File: src/rtl/aux_arb_pkg.sv
`default_nettype none
// ============================================================================
//  Module   : aux_arb_pkg
//  Purpose  : Shared types and helpers for the auxiliary-memory write arbiter.
//  Revision : 1.0  initial release
// ============================================================================
package aux_arb_pkg;

    localparam int ARB_NUM_REQ = 2;

    typedef enum logic [1:0] {
        ARB_IDLE   = 2'd0,
        ARB_GRANT0 = 2'd1,
        ARB_GRANT1 = 2'd2
    } arb_state_t;

    // Map a one-hot pick from the round-robin picker onto the grant state.
    function automatic arb_state_t pick_to_state(input logic [ARB_NUM_REQ-1:0] pick);
        arb_state_t st;
        st = ARB_IDLE;
        if (pick[0]) begin
            st = ARB_GRANT0;
        end else if (pick[1]) begin
            st = ARB_GRANT1;
        end
        return st;
    endfunction

endpackage
`default_nettype wire

File: src/rtl/aux_write_arbiter_rr_pick2.sv
`default_nettype none
// ============================================================================
//  Module   : rr_pick2
//  Purpose  : Combinational two-way round-robin picker. On a tie the requester
//             that was not served last wins; a lone valid always wins.
//  Revision : 1.0  initial release
// ============================================================================
module rr_pick2
    import aux_arb_pkg::*;
(
    input  logic                   valid0_i,
    input  logic                   valid1_i,
    input  logic                   last_i,
    output logic [ARB_NUM_REQ-1:0] pick_o
);

    // Tie goes to the requester other than last_i; otherwise the lone valid wins.
    always_comb begin
        pick_o = 2'b00;
        if (valid0_i && valid1_i) begin
            pick_o = last_i ? 2'b01 : 2'b10;
        end else if (valid0_i) begin
            pick_o = 2'b01;
        end else if (valid1_i) begin
            pick_o = 2'b10;
        end
    end

endmodule
`default_nettype wire

File: src/rtl/aux_write_arbiter.sv
`default_nettype none
// ============================================================================
//  Module   : aux_write_arbiter
//  Purpose  : Round-robin arbiter with bounded bursts for the single write
//             port of the auxiliary display memory. Requester 0 is the
//             CPU-snapshot stream, requester 1 the text/debug stream.
//  Options  : AUX_BLANK_GATE_EN - when defined, transfers only proceed while
//             blank_in is high; grant and burst count are frozen otherwise.
//  Revision : 1.0  initial release
// ============================================================================
module aux_write_arbiter
    import aux_arb_pkg::*;
#(
    parameter int DATA_WIDTH        = 16,
    parameter int AUX_ADDRESS_WIDTH = 5,
    parameter int BURST_MAX         = 4
) (
    input  logic                         clock_in,
    input  logic                         reset_in,
    input  logic                         blank_in,
    input  logic                         req0_valid_in,
    input  logic [AUX_ADDRESS_WIDTH-1:0] req0_address_in,
    input  logic [DATA_WIDTH-1:0]        req0_data_in,
    output logic                         req0_ready_out,
    input  logic                         req1_valid_in,
    input  logic [AUX_ADDRESS_WIDTH-1:0] req1_address_in,
    input  logic [DATA_WIDTH-1:0]        req1_data_in,
    output logic                         req1_ready_out,
    output logic [ARB_NUM_REQ-1:0]       grant_out,
    output logic                         aux_wr_out,
    output logic [AUX_ADDRESS_WIDTH-1:0] aux_waddress_out,
    output logic [DATA_WIDTH-1:0]        aux_data_out
);

    localparam int               CNT_W      = $clog2(BURST_MAX + 1);
    localparam logic [CNT_W-1:0] BURST_LAST = CNT_W'(BURST_MAX - 1);

    arb_state_t             state_q, state_d;
    logic                   last_q, last_d;
    logic [CNT_W-1:0]       cnt_q, cnt_d;

    logic                   w_gate;
    logic                   w_owner;
    logic                   w_own_valid;
    logic                   w_hs0, w_hs1, w_hs;
    logic                   w_release;
    logic [ARB_NUM_REQ-1:0] w_pick_idle;
    logic [ARB_NUM_REQ-1:0] w_pick_rel;

`ifdef AUX_BLANK_GATE_EN
    assign w_gate = blank_in;
`else
    // Gate permanently open; blank_in has no effect in this build.
    logic w_unused_blank;
    assign w_unused_blank = blank_in;
    assign w_gate         = 1'b1;
`endif

    // Ready comes from registered state and the gate only, never from valid.
    assign req0_ready_out = (state_q == ARB_GRANT0) && w_gate;
    assign req1_ready_out = (state_q == ARB_GRANT1) && w_gate;
    assign grant_out      = {state_q == ARB_GRANT1, state_q == ARB_GRANT0};

    assign w_hs0       = req0_valid_in && req0_ready_out;
    assign w_hs1       = req1_valid_in && req1_ready_out;
    assign w_hs        = w_hs0 || w_hs1;
    assign w_owner     = (state_q == ARB_GRANT1);
    assign w_own_valid = w_owner ? req1_valid_in : req0_valid_in;
    assign w_release   = (w_hs && (cnt_q == BURST_LAST)) || !w_own_valid;

    // Idle arbitration uses the stored last owner.
    rr_pick2 u_pick_idle (
        .valid0_i (req0_valid_in),
        .valid1_i (req1_valid_in),
        .last_i   (last_q),
        .pick_o   (w_pick_idle)
    );

    // On release the current owner becomes "last", so the other side wins a
    // tie and the owner only keeps the port when it is alone.
    rr_pick2 u_pick_rel (
        .valid0_i (req0_valid_in),
        .valid1_i (req1_valid_in),
        .last_i   (w_owner),
        .pick_o   (w_pick_rel)
    );

    // Next-state: idle arbitration, burst counting and release handling.
    always_comb begin
        state_d = state_q;
        last_d  = last_q;
        cnt_d   = cnt_q;
        case (state_q)
            ARB_IDLE: begin
                cnt_d   = '0;
                state_d = pick_to_state(w_pick_idle);
            end
            ARB_GRANT0, ARB_GRANT1: begin
                if (w_gate) begin
                    if (w_release) begin
                        last_d  = w_owner;
                        cnt_d   = '0;
                        state_d = pick_to_state(w_pick_rel);
                    end else if (w_hs) begin
                        cnt_d = cnt_q + CNT_W'(1);
                    end
                end
            end
            default: begin
                state_d = ARB_IDLE;
                cnt_d   = '0;
            end
        endcase
    end

    // Arbiter state register.
    always_ff @(posedge clock_in) begin
        if (reset_in) begin
            state_q <= ARB_IDLE;
            last_q  <= 1'b1;
            cnt_q   <= '0;
        end else begin
            state_q <= state_d;
            last_q  <= last_d;
            cnt_q   <= cnt_d;
        end
    end

    // Registered write port: one strobe per handshake, address/data held between writes.
    always_ff @(posedge clock_in) begin
        if (reset_in) begin
            aux_wr_out       <= 1'b0;
            aux_waddress_out <= '0;
            aux_data_out     <= '0;
        end else begin
            aux_wr_out <= w_hs;
            if (w_hs0) begin
                aux_waddress_out <= req0_address_in;
                aux_data_out     <= req0_data_in;
            end else if (w_hs1) begin
                aux_waddress_out <= req1_address_in;
                aux_data_out     <= req1_data_in;
            end
        end
    end

endmodule
`default_nettype wire

File: config.mk
export PLATFORM = ihp-sg13g2
export DESIGN_NAME = aux_write_arbiter
export DESIGN_NICKNAME = d
export VERILOG_FILES = /design/src/rtl/aux_arb_pkg.sv /design/src/rtl/aux_write_arbiter_rr_pick2.sv /design/src/rtl/aux_write_arbiter.sv
export SDC_FILE = /design/constraint.sdc
export NUM_CORES = 1
export LEC_CHECK = 0
export ABC_AREA = 0
export BUFFER_PORTS_ARGS = -buffer_cell sg13g2_buf_4
export CAP_MARGIN = 20
export CORE_MARGIN = 24
export CORE_UTILIZATION = 25
export DETAILED_ROUTE_END_ITERATION = 10
export PLACE_DENSITY = 0.47
export SETUP_SLACK_MARGIN = 0.3
export SLEW_MARGIN = 20
export SYNTH_ARGS = -nofsm -noshare
export SYNTH_HDL_FRONTEND = slang
export SYNTH_SLANG_ARGS = --single-unit
File: constraint.sdc
create_clock -name clock_in -period 1.64 [get_ports clock_in]
set_input_delay 0.328 -clock clock_in [delete_from_list [all_inputs] [get_ports clock_in]]
set_output_delay 0.328 -clock clock_in [all_outputs]
set_load 0.005 [all_outputs]
==> flow_metrics.env, run 1 <==
export IMPL_synth_area_mux_share=0
export IMPL_hold_class="primary input to register"
export IMPL_ys_seq_area_frac=0.486
export IMPL_clockBufferDepth=2
export IMPL_ir_worst_vdd_mv=3.75
export IMPL_taps=0
export IMPL_final_nets=321
export IMPL_cts_sinks=28
export IMPL_worstMarginPinSlew_ns=0.193
export IMPL_drc=0
export IMPL_cap_violations=0
export IMPL_metal3WireLength_mm=2.80
export IMPL_placed_area_um2=4020
export IMPL_antennaDiodeCount=0
export IMPL_cts_made_buffers=5
export IMPL_row_count=27
export IMPL_r2r_end="aux_data_out[11]"
export IMPL_rsz0062_at_grt="no"
export IMPL_r2r_slack_ns=0.54
export IMPL_drv_fanout=0
export IMPL_fin_crit_sh=0.721
export IMPL_netlist_area_um2=2820
export IMPL_finalWeightedCongestion=0.529
export IMPL_ys_flop_type="dfrbpq_1"
export IMPL_fillers=719
export IMPL_synth_common_cells="dfrbpq_1, o21ai_1, nor2_1"
export IMPL_cts_hold_buf=0
export IMPL_synth_compound_area_frac=0.114
export IMPL_via_per_inst=4.72
export IMPL_clkLatencyLatePin_ns=0.19
export IMPL_finClkSkew_ns=0.00169
export IMPL_synth_xor_area_share=0.00514
export IMPL_synthMostInstantiatedCell="dfrbpq_1"
export IMPL_hold_path_depth=2
export IMPL_cp_slowest_cell="dfrbpq_1"
export IMPL_yosys_area_top_type_share=0.486
export IMPL_die_x_um=154
export IMPL_hold_start="reset_in"
export IMPL_grt_pass1_vias=1438
export IMPL_cts_clk_slew_worst_paths_ns=0.05
export IMPL_r2r_cells=6
export IMPL_critPathKind="register to output pin"
export IMPL_yosys_area_share_simple=0.322
export IMPL_setup_viol=0
export IMPL_p_leak_nw=443
export IMPL_synth_area_leaders="dfrbpq_1, nor3_2, o21ai_1"
export IMPL_htreeDepth=2
export IMPL_rr_startpoint="state_q[0]"
export IMPL_wl_metal4_um=0
export IMPL_worstPathRequired_ns=1.31
export IMPL_port_buffers=71
export IMPL_startpoint_type="register"
export IMPL_syn_inst=165
export IMPL_antenna_found_initial=0
export IMPL_fin_crit_ns=1.18
export IMPL_end_kind="output pin"
export IMPL_path_cells="buf_1 -> nor2b_2 -> buf_4"
export IMPL_run_status="finished clean"
export IMPL_crit_path_max_fanout=8
export IMPL_dr_pass1_iters=3
export IMPL_core_um2=10800
export IMPL_hold_viol=0
export IMPL_clockRootBuffer="buf_4"
export IMPL_stdcell_area_um2=4100
export IMPL_critPathArrivalTime_ns=0.85
export IMPL_cts_setup_buffers=0
export IMPL_globalRouteOverflowTotal=0
export IMPL_synth_area_leader_cell="dfrbpq_1"
export IMPL_initial_core_util=0.261
export IMPL_synth_seq_cells=28
export IMPL_synth_yosys_warnings=1
export IMPL_min_to="aux_wr_out"
export IMPL_cts_tree="done"
export IMPL_setup_tns_ns=0
export IMPL_multi_input_area_um2=1250
export IMPL_post_dp_hpwl_mm=5.85
export IMPL_area_growth_pct=45.1
export IMPL_power_density_nw_per_um2=370
export IMPL_ant_nets=0
export IMPL_regArea_um2=1370
export IMPL_grt_total_usage=0.0399
export IMPL_grt_pass1_wl_mm=10.2
export IMPL_drt_wl_total_mm=6.87
export IMPL_slew_violations=0
export IMPL_grt_max_degree=9
export IMPL_die_area_um2=23800
export IMPL_wl_per_cell_um=25.3
export IMPL_drt_metal2_wl_mm=4.07
export IMPL_avgSynthCellArea_um2=17.1
export IMPL_synth_cell_types=27
export IMPL_slowest_delay_ns=0.19
export IMPL_num_vias=1283
export IMPL_drive_gt1_frac=0.449
export IMPL_relSlewSlack=0.923
export IMPL_fmax_mhz=845
export IMPL_cts_resized_gates=0
export IMPL_drt_iter0_drc=32
export IMPL_synth_comb_area_leader="simple AND/OR/NAND/NOR gates"
export IMPL_ios=73
export IMPL_die_y_um=154
cell type report:
cell class                      instances  share of cell area
Clock buffer                            5              0.0177
Multi-Input combinational cell        118               0.305
Timing Repair Buffer                   88               0.286
Tie cell                               28              0.0496
Inverter                                5             0.00665
Sequential cell                        28               0.335
power breakdown:
group | internal (W) | switching (W)
Clock | 0.000113 | 0.000145
Combinational | 0.000147 | 0.000108
Sequential | 0.000980 | 0.0000205
logic make-up after synthesis:
family / after synthesis
other cells: 1
compound gates: 33
xor+xnor: 1
buf+inv: 18
flops: 28
simple gates: 84
critical path: cells and delay by family, from the launching register on:
| kind | cells | cell delay, ns |
|---|---|---|
| buffers and inverters | 2 | 0.28 |
| and+or+nand+nor | 1 | 0.19 |
| DFF | 1 | 0.19 |
sequential cells by signal, summed over array words and instances (netlist names):
name and flops:
aux_waddress_out 5, cnt_q 3, state_q 2, aux_data_out 16
last_q 1, aux_wr_out 1
per-stage QoR:
step	util	setup slack [ns]	std cells	hold slack [ns]	power [W]
2_1_floorplan	-	0.763	192	0.263	0.00113
3_3_place_gp	0.371	0.426	267	0.284	0.00127
3_5_place_dp	0.371	0.419	267	0.284	0.00127
4_1_cts	0.378	0.361	272	0.273	0.00154
5_1_grt	0.378	0.377	272	0.268	0.00159
6_report	0.378	0.457	272	0.280	0.00151
how the worst max path moves through the flow:
| stage | from | endpoint | slack (ns) | depth (start not counted) |
|---|---|---|---|---|
| after floorplan | req0_valid_in | last_q | 0.76 | 5 |
| after CTS | state_q[0] | grant_out[0] | 0.36 | 3 |
| after detailed placement | req0_valid_in | aux_data_out[11] | 0.42 | 6 |
| final | state_q[0] | grant_out[0] | 0.46 | 3 |
| after global routing | state_q[0] | grant_out[0] | 0.38 | 3 |
| after global placement | req0_valid_in | aux_data_out[11] | 0.43 | 6 |
layout by cell type, fill, tap and decap left out, types with 2 or more instances in the layout:
cell	count
nand2_1	7
nand2b_1	2
nand3b_1	3
nor2_1	24
dfrbpq_1	28
buf_4	76
o21ai_1	26
a221oi_1	2
a22oi_1	2
nor2_2	20
buf_1	15
inv_1	5
nor3_2	20
tiehi	28
per-layer routing:
layer,share of wire,GRT usage,vias to the layer above
Metal1,-,-,761
Metal2,0.59,0.101,522
Metal3,0.41,0.0625,0
Metal4,0,0,0
Metal5,0,0,-
(Power assumes the default switching activity.)
==> inputs of run 2 (changes only) <==
- clock period: 1.64 -> 1.2 ns (I/O delays scaled with it)
==> run 2 against run 1 <==
Against the previous run:
- clock-buffer cell count unchanged
- routed wire length increased by 5.1%
- sequential share of layout area shrank 1.6 points
- clock power is 35% higher
- hold slack worse by 0.069 ns
- first-iteration DRC count grew 16%
- die area unchanged
- setup slack got worse by 0.23 ns
- critical endpoint is now req1_ready_out
- largest cell class unchanged
==> flow_metrics.env, run 2 (synthesized netlist as in run 1, its figures left out) <==
export IMPL_fillers=712
export IMPL_ios=73
export IMPL_end_kind="output pin"
export IMPL_rsz0062_at_grt="yes"
export IMPL_num_vias=1386
export IMPL_relSlewSlack=0.928
export IMPL_power_density_nw_per_um2=488
export IMPL_utilization=0.398
export IMPL_cp_slowest_cell="dfrbpq_2"
export IMPL_crit_path_max_fanout=4
export IMPL_drv_fanout=0
export IMPL_dr_pass1_iters=4
export IMPL_clkLatencyLatePin_ns=0.20
export IMPL_drc=0
export IMPL_largest_register="aux_data_out"
export IMPL_via_per_inst=4.90
export IMPL_r2r_end="last_q"
export IMPL_die_x_um=154
export IMPL_fin_crit_ns=0.972
export IMPL_largestRegisters="aux_data_out (16), aux_waddress_out (5), cnt_q (3)"
export IMPL_post_dp_hpwl_mm=5.77
export IMPL_fmax_mhz=1030
export IMPL_final_nets=332
export IMPL_globalRouteOverflowTotal=0
export IMPL_initial_core_util=0.261
export IMPL_antenna_found_initial=0
export IMPL_hold_start="req1_valid_in"
export IMPL_cp_num_buf_inv=3
export IMPL_cts_hold_buf=0
export IMPL_drt_iter0_drc=37
export IMPL_slowest_delay_ns=0.20
export IMPL_port_buffers=71
export IMPL_path_cells="buf_8 -> nand2b_2 -> inv_2 -> buf_4"
export IMPL_critical_path_top_delay_family="buffers and inverters"
export IMPL_run_status="finished clean"
export IMPL_core_um2=10800
export IMPL_setup_tns_ns=0
export IMPL_timing_hold_ws_ns=0.211
export IMPL_area_growth_pct=52.7
export IMPL_clockRootBuffer="buf_4"
export IMPL_ir_worst_vdd_mv=5.10
export IMPL_drt_wl_total_mm=7.22
export IMPL_grt_pass1_vias=1490
export IMPL_r2r_cells=8
export IMPL_startpoint_type="register"
export IMPL_row_count=27
export IMPL_cts_clk_slew_worst_paths_ns=0.05
export IMPL_critPathKind="register to output pin"
export IMPL_wl_per_cell_um=25.5
export IMPL_hold_viol=0
export IMPL_setup_viol=0
export IMPL_finClkSkew_ns=0.00317
export IMPL_ant_nets=0
export IMPL_slew_violations=0
export IMPL_hold_class="primary input to register"
export IMPL_min_to="state_q[1]"
export IMPL_hold_path_depth=3
export IMPL_r2r_slack_ns=0.24
export IMPL_critPathArrivalTime_ns=0.73
export IMPL_htreeDepth=2
export IMPL_finalWeightedCongestion=0.525
export IMPL_p_leak_nw=434
export IMPL_worstMarginPinSlew_ns=0.180
export IMPL_layout_common_cells="buf_4, tiehi, o21ai_1, dfrbpq_1"
export IMPL_fin_crit_sh=0.810
export IMPL_grt_max_degree=9
export IMPL_grt_total_usage=0.0409
export IMPL_antennaDiodeCount=0
export IMPL_cts_tree="done"
export IMPL_taps=0
export IMPL_die_y_um=154
export IMPL_grt_pass1_wl_mm=10.4
export IMPL_worstPathRequired_ns=0.96
export IMPL_layout_commonest_cell="buf_4"
export IMPL_cts_made_buffers=5
export IMPL_cts_sinks=28
export IMPL_cap_violations=0
export IMPL_rr_startpoint="state_q[0]"
export IMPL_largest_register_ffs=16
export IMPL_die_area_um2=23800
export IMPL_clockBufferDepth=2
export IMPL_power_w=0.00210
export IMPL_drive_gt1_frac=0.498
## run 2: changes by cell type in the layout (fill, tap and decap cells not counted), sizes merged
cell  before  now
buf       93  104
## run 2: per-layer routing
layer / up-vias / wire [um] / track usage
Metal5: - / 0 / 0
Metal1: 784 / - / -
Metal2: 577 / 4200 / 0.107
Metal4: 0 / 180 / 0.00210
Metal3: 25 / 2840 / 0.0606
## run 2: worst min-delay path, cell delays in order
cell      delay [ns]
buf_4           0.07
nand2_1         0.03
a221oi_1        0.03
## run 2: repair_timing
item,4_1_cts,5_1_grt
gates resized for setup,17,16
pin swaps,3,15
setup buffers,8,2
gates cloned,0,0
setup endpoints to repair,27,30
## run 2: final cells by class
| type | instances | area (um^2) | share of cell area |
|---|---|---|---|
| Sequential cell | 28 | 1380 | 0.319 |
| Timing Repair Buffer | 99 | 1370 | 0.317 |
| Multi-Input combinational cell | 118 | 1260 | 0.293 |
| Tie cell | 28 | 203 | 0.0472 |
| Clock buffer | 5 | 72.6 | 0.0168 |
| Inverter | 5 | 29.0 | 0.00674 |
## run 2: how the worst max path moves through the flow
stage | startpoint | end | depth (start not counted)
final | state_q[0] | req1_ready_out | 4
after global routing | state_q[0] | last_q | 8
after CTS | state_q[0] | grant_out[1] | 4
after detailed placement | req0_valid_in | aux_data_out[9] | 6
after global placement | req0_valid_in | aux_data_out[9] | 6
after floorplan | state_q[1] | last_q | 6
## run 2: power by group
| part | internal [W] | switching, W |
|---|---|---|
| combinational | 0.000226 | 0.000156 |
| sequential | 0.00134 | 0.0000300 |
| clock | 0.000154 | 0.000194 |
| total | 0.00172 | 0.000380 |
## run 2: through the flow
stage	cell area (um^2)	setup slack (ns)	std cells
final	4310	0.228	283
after global routing	4310	0.186	283
after CTS	4210	0.235	281
after detailed placement	4010	0.0893	268
after global placement	4010	0.0971	268
after floorplan	3020	0.366	192
==> inputs of run 3 (changes only) <==
- clock period: 1.2 -> 0.9 ns (I/O delays scaled with it)
==> run 3 against run 2 <==
Against the previous run:
- the run now ends with setup timing unresolved
- via count increased by 6.2%
- global-route usage rose by 0.20 points
- sequential share of layout area is 3.8 points lower
- largest power group unchanged
- first-iteration DRC count rose by 62%
- critical path depth increased by 2
- sequential power rose by 35%
- combinational power grew 80%
- setup slack got worse by 0.27 ns
- clock skew barely moved
- final cell count up 12%
==> flow_metrics.env, run 3 (synthesized netlist as in run 1, its figures left out) <==
export IMPL_run_status="complete, but fails checks"
export IMPL_violations="setup timing"
export IMPL_fin_crit_ns=0.942
export IMPL_htreeDepth=2
export IMPL_instances_no_fill=316
export IMPL_drt_wl_total_mm=7.47
export IMPL_hold_start="req1_data_in[8]"
export IMPL_crit_path_max_fanout=4
export IMPL_die_x_um=154
export IMPL_cap_violations=0
export IMPL_post_dp_hpwl_mm=5.85
export IMPL_min_to="aux_data_out[8]"
export IMPL_r2r_slack_ns=-0.04
export IMPL_rsz0062_at_grt="yes"
export IMPL_dr_pass1_iters=4
export IMPL_worstMarginPinSlew_ns=0.129
export IMPL_critPathArrivalTime_ns=1.02
export IMPL_p_leak_nw=412
export IMPL_stdcell_area_um2=5010
export IMPL_via_per_inst=4.66
export IMPL_grt_max_degree=9
export IMPL_drt_iter0_drc=60
export IMPL_hold_path_depth=3
export IMPL_wl_per_cell_um=23.6
export IMPL_port_buffers=71
export IMPL_core_um2=10800
export IMPL_die_area_um2=23800
export IMPL_drive_gt1_frac=0.566
export IMPL_largest_register_ffs=16
export IMPL_cts_clk_slew_worst_paths_ns=0.05
export IMPL_grt_pass1_wl_mm=11.1
export IMPL_power_density_nw_per_um2=609
export IMPL_ios=73
export IMPL_hold_viol=0
export IMPL_hold_class="primary input to register"
export IMPL_largest_register="aux_data_out"
export IMPL_cts_hold_buf=0
export IMPL_largestRegisters="aux_data_out (16), aux_waddress_out (5), cnt_q (3)"
export IMPL_clkLatencyLatePin_ns=0.20
export IMPL_slowest_delay_ns=0.21
export IMPL_num_vias=1472
export IMPL_ir_worst_vdd_mv=6.99
export IMPL_rr_startpoint="state_q[0]"
export IMPL_layout_common_cells="buf_4, buf_8, buf_1"
export IMPL_globalRouteOverflowTotal=0
export IMPL_placed_area_um2=4180
export IMPL_cts_sinks=28
export IMPL_startpoint_type="register"
export IMPL_layout_commonest_cell="buf_4"
export IMPL_slew_violations=0
export IMPL_die_y_um=154
export IMPL_cp_num_buf_inv=2
export IMPL_worstPathRequired_ns=0.98
export IMPL_finalWeightedCongestion=0.523
export IMPL_row_count=27
export IMPL_taps=0
export IMPL_relSlewSlack=0.948
export IMPL_finClkSkew_ns=0.00279
export IMPL_r2r_cells=6
export IMPL_grt_pass1_vias=1572
export IMPL_antenna_found_initial=0
export IMPL_place_inst=275
export IMPL_utilization=0.463
export IMPL_initial_core_util=0.261
export IMPL_fmax_mhz=1060
export IMPL_final_nets=362
export IMPL_r2r_end="last_q"
export IMPL_area_growth_pct=77.6
export IMPL_end_kind="register"
export IMPL_fin_crit_sh=1.05
export IMPL_ant_nets=0
export IMPL_critPathKind="register to register"
export IMPL_cts_tree="done"
export IMPL_clockBufferDepth=2
export IMPL_grt_total_usage=0.0429
export IMPL_path_cells="nand3b_1 -> buf_1 -> nand2_2 -> buf_8 -> a221oi_1 -> a21oi_1"
export IMPL_antennaDiodeCount=0
export IMPL_clockRootBuffer="buf_4"
export IMPL_drv_fanout=0
export IMPL_setup_viol=18
export IMPL_crit_start="state_q[0]"
export IMPL_critical_path_top_delay_family="simple AND/OR/NAND/NOR gates"
export IMPL_drc=0
export IMPL_cp_slowest_cell="dfrbpq_2"
export IMPL_setup_tns_ns=-0.315
export IMPL_setup_ws_ns=-0.0422
export IMPL_timing_hold_ws_ns=0.163
export IMPL_cts_made_buffers=5
==> run 3: cell count changes in the layout (fill, tap and decap cells not counted), sizes merged <==
cell | previous run | this run
buf | 104 | 137
==> run 3: worst reg2reg max path, stage by stage (launching register included) <==
cell and delay (ns):
dfrbpq_2 0.21, nand3b_1 0.10, buf_1 0.09, nand2_2 0.11, buf_8 0.11, a221oi_1 0.15, a21oi_1 0.06
==> run 3: report_power, final <==
part / total (W) / switching [W] / internal (W)
logic: 0.000686 / 0.000239 / 0.000447
clock network: 0.000517 / 0.000273 / 0.000243
registers: 0.00185 / 0.0000439 / 0.00181
total: 0.00305 / 0.000556 / 0.00250
==> run 3: repair_timing <==
action | in CTS | in global routing
cloned | 0 | 0
gates resized for setup | 52 | 25
setup endpoints to repair | 54 | 54
setup buffers | 24 | 9
pin swaps | 13 | 9
==> run 3: per-layer routing <==
metal | vias to the layer above | share of wire | wire (um) | GRT usage
Metal1 | 848 | - | - | -
Metal2 | 612 | 0.62 | 4600 | 0.114
Metal3 | 12 | 0.38 | 2840 | 0.0636
Metal4 | 0 | 0.0028 | 21 | 0
Metal5 | - | 0 | 0 | 0
==> run 3: final cells by class <==
class	count	area, um^2
clock buffer	8	94.3
fill	656	5820
inverter	5	29.0
multi-input combinational	118	1280
sequential	28	1410
tie	28	203
timing repair buffer	129	1990
==> run 3: worst max path at each step <==
stage | to | slack, ns | depth (start not counted)
floorplan | last_q | 0.07 | 6
global placement | aux_waddress_out[1] | -0.07 | 6
detailed placement | aux_data_out[8] | -0.06 | 6
CTS | state_q[0] | -0.006 | 5
global route | aux_data_out[12] | -0.11 | 7
finish | last_q | -0.04 | 6
==> run 3: per-stage QoR <==
stage,worst slack (ns),total power (W)
2_1_floorplan,0.0721,0.00207
3_3_place_gp,-0.0721,0.00235
3_5_place_dp,-0.0641,0.00235
4_1_cts,-0.00587,0.00303
5_1_grt,-0.107,0.00320
6_report,-0.0422,0.00305
